### src/rtl/sync_ram_clr.sv
// rtl/sync_ram_clr.sv - single-port synchronous RAM with registered read and clear sweep
// Optional write-first bypass on same-cycle write+read: SYNC_RAM_CLR_WRITE_FIRST_EN.
module sync_ram_clr #(
  parameter int DATA_W = 4,
  parameter int ADDR_W = 2
) (
  input  logic              i_clk,
  input  logic              i_rst,
  input  logic              i_we,
  input  logic              i_re,
  input  logic [ADDR_W-1:0] i_addr,
  input  logic [DATA_W-1:0] i_data_in,
  input  logic              i_clr,
  output logic [DATA_W-1:0] o_data_out,
  output logic              o_rd_valid,
  output logic              o_busy
);

  localparam int DEPTH = 2 ** ADDR_W;

  localparam logic S_IDLE  = 1'b0;
  localparam logic S_CLEAR = 1'b1;

  logic              r_state;
  logic [ADDR_W-1:0] r_ptr;
  logic [DATA_W-1:0] r_mem [DEPTH];
  logic [DATA_W-1:0] r_data_out;
  logic              r_rd_valid;

  logic              w_idle;
  logic              w_wr;
  logic              w_rd;
  logic              w_sweep;
  logic              w_last;
  logic [DATA_W-1:0] w_rd_data;

  // clr overrides everything, so accesses are only honoured in IDLE with no clr.
  assign w_idle  = (r_state == S_IDLE);
  assign w_wr    = w_idle & ~i_clr & i_we;
  assign w_rd    = w_idle & ~i_clr & i_re;
  assign w_sweep = (r_state == S_CLEAR) & ~i_clr;
  assign w_last  = (r_ptr == {ADDR_W{1'b1}});

`ifdef SYNC_RAM_CLR_WRITE_FIRST_EN
  assign w_rd_data = w_wr ? i_data_in : r_mem[i_addr];
`else
  assign w_rd_data = r_mem[i_addr];
`endif

  always_ff @(posedge i_clk or posedge i_rst) begin
    if (i_rst) begin
      r_state    <= S_CLEAR;
      r_ptr      <= '0;
      r_data_out <= '0;
      r_rd_valid <= 1'b0;
    end else if (i_clr) begin
      r_state    <= S_CLEAR;
      r_ptr      <= '0;
      r_rd_valid <= 1'b0;
    end else if (r_state == S_CLEAR) begin
      r_ptr      <= r_ptr + ADDR_W'(1);
      r_rd_valid <= 1'b0;
      if (w_last) begin
        r_state <= S_IDLE;
      end
    end else begin
      r_rd_valid <= w_rd;
      if (w_rd) begin
        r_data_out <= w_rd_data;
      end
    end
  end

  // The array has no reset; the sweep that follows reset zeroes it.
  always_ff @(posedge i_clk) begin
    if (w_sweep) begin
      r_mem[r_ptr] <= '0;
    end else if (w_wr) begin
      r_mem[i_addr] <= i_data_in;
    end
  end

  assign o_data_out = r_data_out;
  assign o_rd_valid = r_rd_valid;
  assign o_busy     = (r_state == S_CLEAR);

endmodule

### config.mk
export PLATFORM = ihp-sg13g2
export DESIGN_NAME = sync_ram_clr
export DESIGN_NICKNAME = d
export VERILOG_FILES = /design/src/rtl/sync_ram_clr.sv
export SDC_FILE = /design/constraint.sdc
export NUM_CORES = 1
export LEC_CHECK = 0
export ABC_AREA = 0
export BUFFER_PORTS_ARGS = -buffer_cell sg13g2_buf_2
export CORE_MARGIN = 20
export CORE_UTILIZATION = 45
export CTS_CLUSTER_SIZE = 6
export DETAILED_ROUTE_END_ITERATION = 10
export PLACE_DENSITY = 0.66
export SLEW_MARGIN = 20
export SYNTH_ARGS = -nofsm -noshare
export SYNTH_HDL_FRONTEND = slang
export SYNTH_SLANG_ARGS = --single-unit
### constraint.sdc
create_clock -name i_clk -period 1.2 [get_ports i_clk]
set_input_delay 0.12 -clock i_clk [delete_from_list [all_inputs] [get_ports i_clk]]
set_output_delay 0.12 -clock i_clk [all_outputs]
set_load 0.01 [all_outputs]
==> impl_metrics.json, run 1 <==
{
  "postSynthCellCount": 105,
  "fp-row-count": 17,
  "cts_root_buf": "buf_2",
  "start_util_pct": 48.5,
  "slew_viol_final": 0,
  "hold_class": "in2reg",
  "synthesis.area_um2": 2120,
  "avgRoutedWirePerCell_um": 25.0,
  "tightestPinTransition_ns": 0.214,
  "taps": 0,
  "required_ns": 1.30,
  "post_cts_resize_count": 0,
  "maxCapViolations": 0,
  "seq_area_um2": 1180,
  "dpl.cell_count": 138,
  "final-hold-violation-count": 0,
  "gp_congestion": 0.519,
  "fin_cells": 143,
  "fmax_mhz": 969,
  "ys_ff_latch": 24,
  "antenna_found_initial": 0,
  "period_needed_ns": 1.03,
  "seq_area_frac_synth_pct": 55.4,
  "grt_max_degree": 9,
  "boundaryPins": 17,
  "grt_pass1_vias": 905,
  "ff2ff_path_depth": 4,
  "htree_num_levels": 2,
  "leakage_nw": 130,
  "final_nets": 156,
  "slew_headroom_pct": 91.4,
  "cp_slowest_cell": "dfrbpq_1",
  "reg2reg_from": "o_busy",
  "hold_buffers": 0,
  "grt_pass1_wl_mm": 5.82,
  "r2r-end": "r_mem[2][3]",
  "routed_wl_mm": 3.58,
  "setup_viol": 0,
  "hpwl_mm": 2.76,
  "multi_input_area_um2": 867,
  "ant_nets": 0,
  "skew_ns": 0.00434,
  "critPathMaxFanout": 7,
  "crit_buf_inv": 0,
  "fill_cells": 253,
  "yosysUniqueCellTypes": 26,
  "drc_errors": 0,
  "arrival_ns": 1.13,
  "clkTransAtPathRegs_ns": 0.07,
  "fanout_violations": 0,
  "pwr_density_cell_nw_per_um2": 652,
  "viasPerCell": 6.08,
  "synth_warnings": 1,
  "clk_latency_ns": 0.20,
  "tritoncts": "built",
  "die_w_um": 109,
  "num_vias": 869,
  "clockBufferDepth": 2,
  "final_common_cell": "dfrbpq_1",
  "min_delay_path_depth": 2,
  "synth_area_per_cell_um2": 20.2,
  "numCtsBuffers": 5,
  "hold_start": "i_clr",
  "startpoint_type": "flop",
  "die_y_um": 109,
  "cp_top_family": "simple AND/OR/NAND/NOR gates",
  "first_iter_violations": 19,
  "die-area_um2": 11800,
  "r2r_slack_ns": 0.17,
  "areaGrowthSynthToFinish_pct": 13.7,
  "postCtsSetupBuffers": 0,
  "drt_pass1_iterations": 4,
  "min_period_over_period_pct": 86.0,
  "core_area_um2": 4380,
  "grt_setup_unrepaired": "false",
  "io_buffers": 16,
  "drive_gt1_share_pct": 16.8,
  "fin_tns_setup_ns": 0,
  "num_antenna_cells": 0,
  "crit_type": "reg2reg",
  "grt.overflow.total": 0,
  "worstPathCellList": "nand3_1 > a21oi_1 > and4_1 > a21o_1",
  "status": "finished, final reports clean",
  "cp-end-kind": "flop",
  "whs_endpoint": "o_busy",
  "cts.sinks": 24,
  "grt_usage_pct": 4.48,
  "final_cell_mix": "24 x dfrbpq_1, 21 x buf_2, 16 x tiehi",
  "slowest_delay_ns": 0.25,
  "ir_worst_vdd_mv": 4.38
}
## cell families (layout without fill, tap and decap cells)
logic type                after synthesis  count (layout)  synth area share, %
other                                   1              16                0.342
buffers and inverters                   8              31                 3.42
and+or+nand+nor                        36              36                 15.6
AOI/OAI and AO/OA                      27              27                 13.9
DFF                                    24              24                 55.4
xor gates and xnor gates                1               1                0.684
muxes                                   8               8                 10.6
## sequential cells by signal (all words and copies together), names as in the netlist
name,count
o_data_out,4
r_mem,16
r_ptr,2
o_rd_valid,1
o_busy,1
## synthesized netlist by cell type (all sizes together)
cell type / count / area (um^2)
a221oi: 2 / 29.0
nand3b: 2 / 25.4
mux2: 4 / 72.6
or2: 1 / 10.9
and2: 1 / 9.07
nor2: 8 / 58.1
inv: 5 / 27.2
mux4: 4 / 152
nand2: 3 / 25.4
xnor2: 1 / 14.5
or3: 1 / 12.7
nand3: 5 / 45.4
a21oi: 4 / 36.3
dfrbpq: 24 / 1180
o21ai: 10 / 90.7
nand2b: 9 / 81.6
buf: 3 / 45.4
and4: 1 / 14.5
nor2b: 4 / 39.9
tiehi: 1 / 7.26
nor3: 1 / 9.07
a21o: 11 / 140
## metal layers
layer   global-route usage, %  wire length (um)
Metal4                      0                46
Metal2                   11.0              1840
Metal5                      0                 0
Metal3                   7.35              1690
## metrics by stage
| stage | util [%] | power, W | setup WS [ns] | cell area, um^2 | hold WS, ns |
|---|---|---|---|---|---|
| floorplan | - | 0.00130 | 0.332 | 2230 | 0.233 |
| global placement | 54.1 | 0.00135 | 0.178 | 2370 | 0.281 |
| detailed placement | 54.1 | 0.00135 | 0.190 | 2370 | 0.284 |
| CTS | 55.1 | 0.00158 | 0.171 | 2410 | 0.0933 |
| global route | 55.1 | 0.00163 | 0.0302 | 2410 | 0.0939 |
| finish | 55.1 | 0.00157 | 0.168 | 2410 | 0.102 |
## where the power goes
| part | internal (W) | switching, W |
|---|---|---|
| combinational | 0.0000905 | 0.0000856 |
| sequential | 0.00113 | 0.0000227 |
| clock | 0.0000834 | 0.000158 |
| total | 0.00131 | 0.000266 |
## worst max-delay path by stage
stage / to / cells past startpoint / slack (ns) / start
global placement: r_mem[2][3] / 5 / 0.18 / i_we
CTS: r_mem[2][3] / 4 / 0.17 / o_busy
detailed placement: r_mem[2][3] / 5 / 0.19 / i_we
global route: r_mem[2][3] / 4 / 0.03 / o_busy
floorplan: r_mem[0][0] / 5 / 0.33 / o_busy
finish: r_mem[2][3] / 4 / 0.17 / o_busy
## cell type report
class / instances / area share (%)
flip-flops and latches: 24 / 48.7
multi-input cells: 72 / 35.9
repair buffers: 21 / 7.52
tie cells: 16 / 4.81
clock buffers: 5 / 1.88
inverters: 5 / 1.13
(Power assumes the default switching activity.)
==> run 2, diff against run 1 <==
--- a/config.mk
+++ b/config.mk
@@ -5,10 +5,11 @@
 export SDC_FILE = /design/constraint.sdc
 export NUM_CORES = 1
 export LEC_CHECK = 0
-export ABC_AREA = 0
+export ABC_AREA = 1
 export BUFFER_PORTS_ARGS = -buffer_cell sg13g2_buf_2
 export CORE_MARGIN = 20
 export CORE_UTILIZATION = 45
+export CTS_BUF_LIST = sg13g2_buf_4 sg13g2_buf_8
 export CTS_CLUSTER_SIZE = 6
 export DETAILED_ROUTE_END_ITERATION = 10
 export PLACE_DENSITY = 0.66
==> run 2 against run 1 <==
Against the previous run: first-iteration DRC count grew to 3.2 times the previous value; synthesized area grew 6.0%; die area up 3.8%; final area grew 8.5%; sequential power is 5% higher; clock-buffer cell count stayed put; critical path depth increased by 1; flip-flop and latch count is the same; via count rose by 24%; cell count increased by 35%; core utilization increased by 3.0 points; clock power up 35%; critical path type unchanged.
==> impl_metrics.json, run 2 <==
{
  "design_area_um2": 2620,
  "top_register": "r_mem",
  "io_buffers": 16,
  "avgRoutedWirePerCell_um": 20.5,
  "areaGrowthSynthToFinish_pct": 16.4,
  "grt_pass1_wl_mm": 6.51,
  "die_w_um": 111,
  "grt_pass1_vias": 1084,
  "slew_viol_final": 0,
  "gp_congestion": 0.487,
  "top_layer_used": "Metal4",
  "cts_root_buf": "buf_4",
  "wl_metal2_mm": 2.09,
  "start_util_pct": 50.0,
  "netlist_top_cells_count": "41 x nand2_1, 25 x nand3_1, 24 x dfrbpq_1",
  "drive_gt1_share_pct": 17.1,
  "grt.overflow.total": 0,
  "ir_worst_vdd_mv": 3.38,
  "synthMostInstantiatedCell": "nand2_1",
  "postSynthCellCount": 153,
  "period_needed_ns": 1.01,
  "synth_warnings": 1,
  "leakage_nw": 128,
  "fin_tns_setup_ns": 0,
  "skew_ns": 0.00692,
  "taps": 0,
  "htree_num_levels": 2,
  "routed_wl_mm": 3.95,
  "synth_area_per_cell_um2": 14.7,
  "placed_area_um2": 2530,
  "routed-wl-metal3_mm": 1.78,
  "core_area_um2": 4500,
  "grt_setup_unrepaired": "false",
  "arrival_ns": 1.08,
  "final_common_cell": "nand2_1",
  "final-hold-violation-count": 0,
  "fanout_violations": 0,
  "ant_nets": 0,
  "wl_metal4_um": 83,
  "hold_class": "in2reg",
  "total_power_w": 0.00177,
  "required_ns": 1.27,
  "hold_buffers": 0,
  "boundaryPins": 17,
  "final_nets": 206,
  "yosysTopAreaCellShare_pct": 52.3,
  "grt_max_degree": 9,
  "yosysUniqueCellTypes": 19,
  "largest_register_ffs": 16,
  "tightestPinTransition_ns": 0.228,
  "grt_usage_pct": 4.73,
  "die_y_um": 111,
  "fmax_mhz": 995,
  "synthesis.area_um2": 2250,
  "yosys_most_used_dff": "dfrbpq_1",
  "viasPerCell": 5.59,
  "maxCapViolations": 0,
  "cts.sinks": 24,
  "final_cell_mix": "41 x nand2_1, 25 x nand3_1, 24 x dfrbpq_1",
  "slew_headroom_pct": 90.9,
  "drc_errors": 0,
  "clkTransAtPathRegs_ns": 0.05,
  "status": "finished, final reports clean",
  "drt_pass1_iterations": 4,
  "fp-row-count": 17,
  "pwr_density_cell_nw_per_um2": 677,
  "min_period_over_period_pct": 83.8,
  "seq_area_frac_synth_pct": 52.3,
  "setup_viol": 0,
  "antenna_found_initial": 0,
  "hpwl_mm": 3.14,
  "yosys.area.top_type": "dfrbpq_1",
  "numCtsBuffers": 5,
  "crit_type": "reg2reg",
  "die-area_um2": 12300,
  "final_core_util_pct": 58.1,
  "cp-end-kind": "flop",
  "first_iter_violations": 61,
  "startpoint_type": "flop",
  "ys_top_cells_by_area": "dfrbpq_1 52%, nand2_1 13%, nand3_1 10%",
  "tritoncts": "built",
  "num_vias": 1078,
  "num_antenna_cells": 0,
  "clk_latency_ns": 0.19,
  "clockBufferDepth": 2,
  "ys_ff_latch": 24,
  "critPathMaxFanout": 8
}
==> run 2: changes by cell type after synthesis, sizes merged, moves of 2 or more <==
cell	delta
nand3b	-2
a21oi	+4
nand2	+42
inv	+7
nor2	-3
nand3	+20
a221oi	-2
nor2b	+2
mux4	-4
o21ai	-5
mux2	-4
a21o	-11
and2	+4
a22oi	+4
==> run 2: stage by stage <==
step	hold slack, ns	cells	setup WS, ns
after floorplan	0.173	168	0.306
after global placement	0.275	187	0.0824
after detailed placement	0.279	187	0.0755
after CTS	0.0968	192	0.0572
after global routing	0.111	193	0.0633
final	0.111	193	0.195
==> run 2: timing repair <==
action | CTS | global route
setup buffers | 0 | 1
setup endpoints to repair | 0 | 13
resized for setup | 0 | 1
endpoints found under the hold margin | 0 | 0
==> run 2: logic make-up (layout without fill, tap and decap cells) <==
logic type	count (synthesis)	after routing	synth area share [%]
and+or+nand+nor	96	96	35.8
DFF	24	24	52.3
AOI/OAI and AO/OA	17	17	7.17
buffers and inverters	15	40	4.44
other	1	16	0.323
==> run 2: worst paths after layout <==
path                             start             to  cells past startpoint  slack [ns]
setup / recovery                o_busy    r_mem[0][2]                      5        0.19
hold / removal                   i_clr       r_ptr[1]                      2        0.11
setup reg to reg                o_busy    r_mem[0][2]                      5        0.19
hold reg to reg            r_mem[1][0]    r_mem[1][0]                      2        0.29
max in group asynchronous        i_rst  o_data_out[1]                      2        0.86
min in group asynchronous        i_rst  o_data_out[3]                      2        0.31
==> run 2: worst max-delay path, cell delays in order (launching register included) <==
cell and delay [ns]:
dfrbpq_1 0.21, buf_1 0.12, a21oi_2 0.14, nor2b_2 0.22, nand3_1 0.12, nand2_1 0.07
==> run 2: per-layer routing <==
metal | vias to the layer above | track usage [%]
Metal1 | 582 | -
Metal2 | 478 | 12.1
Metal3 | 18 | 7.38
Metal4 | 0 | 0
Metal5 | - | 0
==> run 2: where the power goes <==
group	internal [W]	switching (W)
clock network	0.000154	0.000172
registers	0.00119	0.0000296
logic	0.0000940	0.000134
total	0.00144	0.000335
==> run 2: cell type report <==
type | count | area, um^2
Multi-Input combinational cell | 113 | 973
Clock buffer | 5 | 72.6
Fill cell | 248 | 1890
Timing Repair Buffer | 23 | 205
Inverter | 12 | 76.2
Sequential cell | 24 | 1180
Tie cell | 16 | 116
==> run 3, diff against run 2 <==
--- a/config.mk
+++ b/config.mk
@@ -12,7 +12,7 @@
 export CTS_BUF_LIST = sg13g2_buf_4 sg13g2_buf_8
 export CTS_CLUSTER_SIZE = 6
 export DETAILED_ROUTE_END_ITERATION = 10
-export PLACE_DENSITY = 0.66
+export PLACE_DENSITY = 0.69
 export SLEW_MARGIN = 20
 export SYNTH_ARGS = -nofsm -noshare
 export SYNTH_HDL_FRONTEND = slang
==> constraint.sdc (replaced) <==
create_clock -name i_clk -period 0.9 [get_ports i_clk]
set_input_delay 0.09 -clock i_clk [delete_from_list [all_inputs] [get_ports i_clk]]
set_output_delay 0.09 -clock i_clk [all_outputs]
set_load 0.01 [all_outputs]
==> run 3 against run 2 <==
Against the previous run: the flow now finishes with violations (negative setup slack); largest power group unchanged; highest routed layer unchanged; sequential power rose by 34%; wire length increased by 7.8%; flip-flop and latch count did not move; final area up 8.5%; clock skew down 0.00092 ns; core utilization increased by 4.9 points; worst setup slack lost 0.26 ns; combinational power up 51%; first-iteration DRC count is 6.6% higher; global-route usage grew 0.34 points.
==> impl_metrics.json, run 3 (synthesis gave the netlist of run 2 again) <==
{
  "routed_wl_mm": 4.26,
  "final_cell_mix": "33 x nand2_1, 25 x nand3_1, 23 x dfrbpq_1",
  "htree_num_levels": 2,
  "skew_ns": 0.00600,
  "arrival_ns": 1.05,
  "final-hold-violation-count": 0,
  "leakage_nw": 115,
  "num_vias": 1154,
  "dp_slack_ns": -0.125,
  "fmax_mhz": 1030,
  "first_iter_violations": 65,
  "io_buffers": 16,
  "gp_congestion": 0.507,
  "cp-end-kind": "flop",
  "largest_register_ffs": 16,
  "cp_slowest_cell": "dfrbpq_2",
  "grt_pass1_wl_mm": 6.81,
  "grt.overflow.total": 0,
  "top_register": "r_mem",
  "min_period_over_period_pct": 108,
  "hold_buffers": 0,
  "ant_nets": 0,
  "pwr_density_cell_nw_per_um2": 843,
  "viasPerCell": 5.50,
  "setup_viol": 16,
  "drc_errors": 0,
  "drt_pass1_iterations": 4,
  "clkTransAtPathRegs_ns": 0.05,
  "worstPathCellList": "inv_4 > nor2_2 > nand3_1 > nand2_2 > buf_2 > nand3_1 > buf_4 > nand2_2 > nand2_1",
  "taps": 0,
  "crit_type": "reg2reg",
  "fill_cells": 253,
  "fp-row-count": 17,
  "fin_tns_setup_ns": -0.636,
  "die-area_um2": 12300,
  "grt_max_degree": 9,
  "num_antenna_cells": 0,
  "core_area_um2": 4500,
  "areaGrowthSynthToFinish_pct": 26.2,
  "slowest_delay_ns": 0.21,
  "period_needed_ns": 0.969,
  "final_common_cell": "nand2_1",
  "final_nets": 223,
  "die_w_um": 111,
  "clk_latency_ns": 0.19,
  "crit_buf_inv": 3,
  "slew_viol_final": 0,
  "startpoint_type": "flop",
  "fanout_violations": 0,
  "hpwl_mm": 3.24,
  "slew_headroom_pct": 91.1,
  "grt_pass1_vias": 1174,
  "ir_worst_vdd_mv": 11.9,
  "finalHoldWorstSlack_ns": 0.111,
  "antenna_found_initial": 0,
  "hold_class": "in2reg",
  "grt_usage_pct": 5.07,
  "cts.sinks": 24,
  "critPathMaxFanout": 5,
  "violations": "negative setup slack",
  "fin_ws_ns": -0.0694,
  "required_ns": 0.98,
  "maxCapViolations": 0,
  "avgRoutedWirePerCell_um": 20.3,
  "tightestPinTransition_ns": 0.223,
  "status": "complete, but fails checks",
  "boundaryPins": 17,
  "clockBufferDepth": 2,
  "tritoncts": "built",
  "die_y_um": 111,
  "numCtsBuffers": 5,
  "drive_gt1_share_pct": 26.7,
  "cts_root_buf": "buf_4",
  "cp_top_family": "simple AND/OR/NAND/NOR gates",
  "grt_setup_unrepaired": "true",
  "start_util_pct": 50.0
}
[run 3: cell types whose count changed in the layout (fill, tap and decap cells not counted), sizes merged]
cell | previous run | this run
buf | 28 | 45
[run 3: per-stage QoR]
stage	instance area (um^2)	cells	util (%)	total power, W
4_1_cts	2740	206	60.8	0.00239
3_3_place_gp	2620	198	58.1	0.00195
3_5_place_dp	2620	198	58.1	0.00196
6_report	2840	210	63.1	0.00240
5_1_grt	2840	210	63.1	0.00250
2_1_floorplan	2360	168	-	0.00181
[run 3: worst register-to-register path, stage by stage (launching register included)]
cell and delay, ns:
dfrbpq_2 0.21, inv_4 0.03, nor2_2 0.08, nand3_1 0.11
nand2_2 0.05, buf_2 0.08, nand3_1 0.09, buf_4 0.11
nand2_2 0.03, nand2_1 0.04
[run 3: layout make-up]
class | instances | area, um^2 | share of cell area (%)
Clock buffer | 5 | 72.6 | 2.56
Tie cell | 16 | 116 | 4.09
Sequential cell | 24 | 1180 | 41.5
Multi-Input combinational cell | 113 | 1020 | 36.0
Timing Repair Buffer | 40 | 374 | 13.2
Inverter | 12 | 76.2 | 2.68
[run 3: metal layers]
metal   track usage (%)  vias to the layer above  routed length (um)
Metal5                0                        -                   0
Metal1                -                      616                   -
Metal3             7.62                       22                1860
Metal2             13.0                      516                2270
Metal4            0.431                        0                 130
[run 3: path summary, 6_finish.rpt]
check | from | endpoint | slack [ns] | cells past startpoint
worst max-delay path | o_busy | r_mem[0][1] | -0.07 | 9
worst min-delay path | i_re | o_rd_valid | 0.11 | 2
worst max register to register | o_busy | r_mem[0][1] | -0.07 | 9
worst min register to register | r_mem[1][2] | r_mem[1][2] | 0.29 | 2
max in group asynchronous | i_rst | o_data_out[2] | 0.59 | 2
min in group asynchronous | i_rst | o_busy | 0.28 | 2
[run 3: report_power, final]
part	switching (W)	internal (W)	total [W]
sequential	0.0000397	0.00159	0.00163
clock	0.000218	0.000205	0.000423
combinational	0.000190	0.000154	0.000345
[run 3: what timing repair did]
action,in CTS,in global routing
resized for setup,9,11
setup buffers,4,5
endpoints found under the setup margin,16,19
pin swaps,11,12
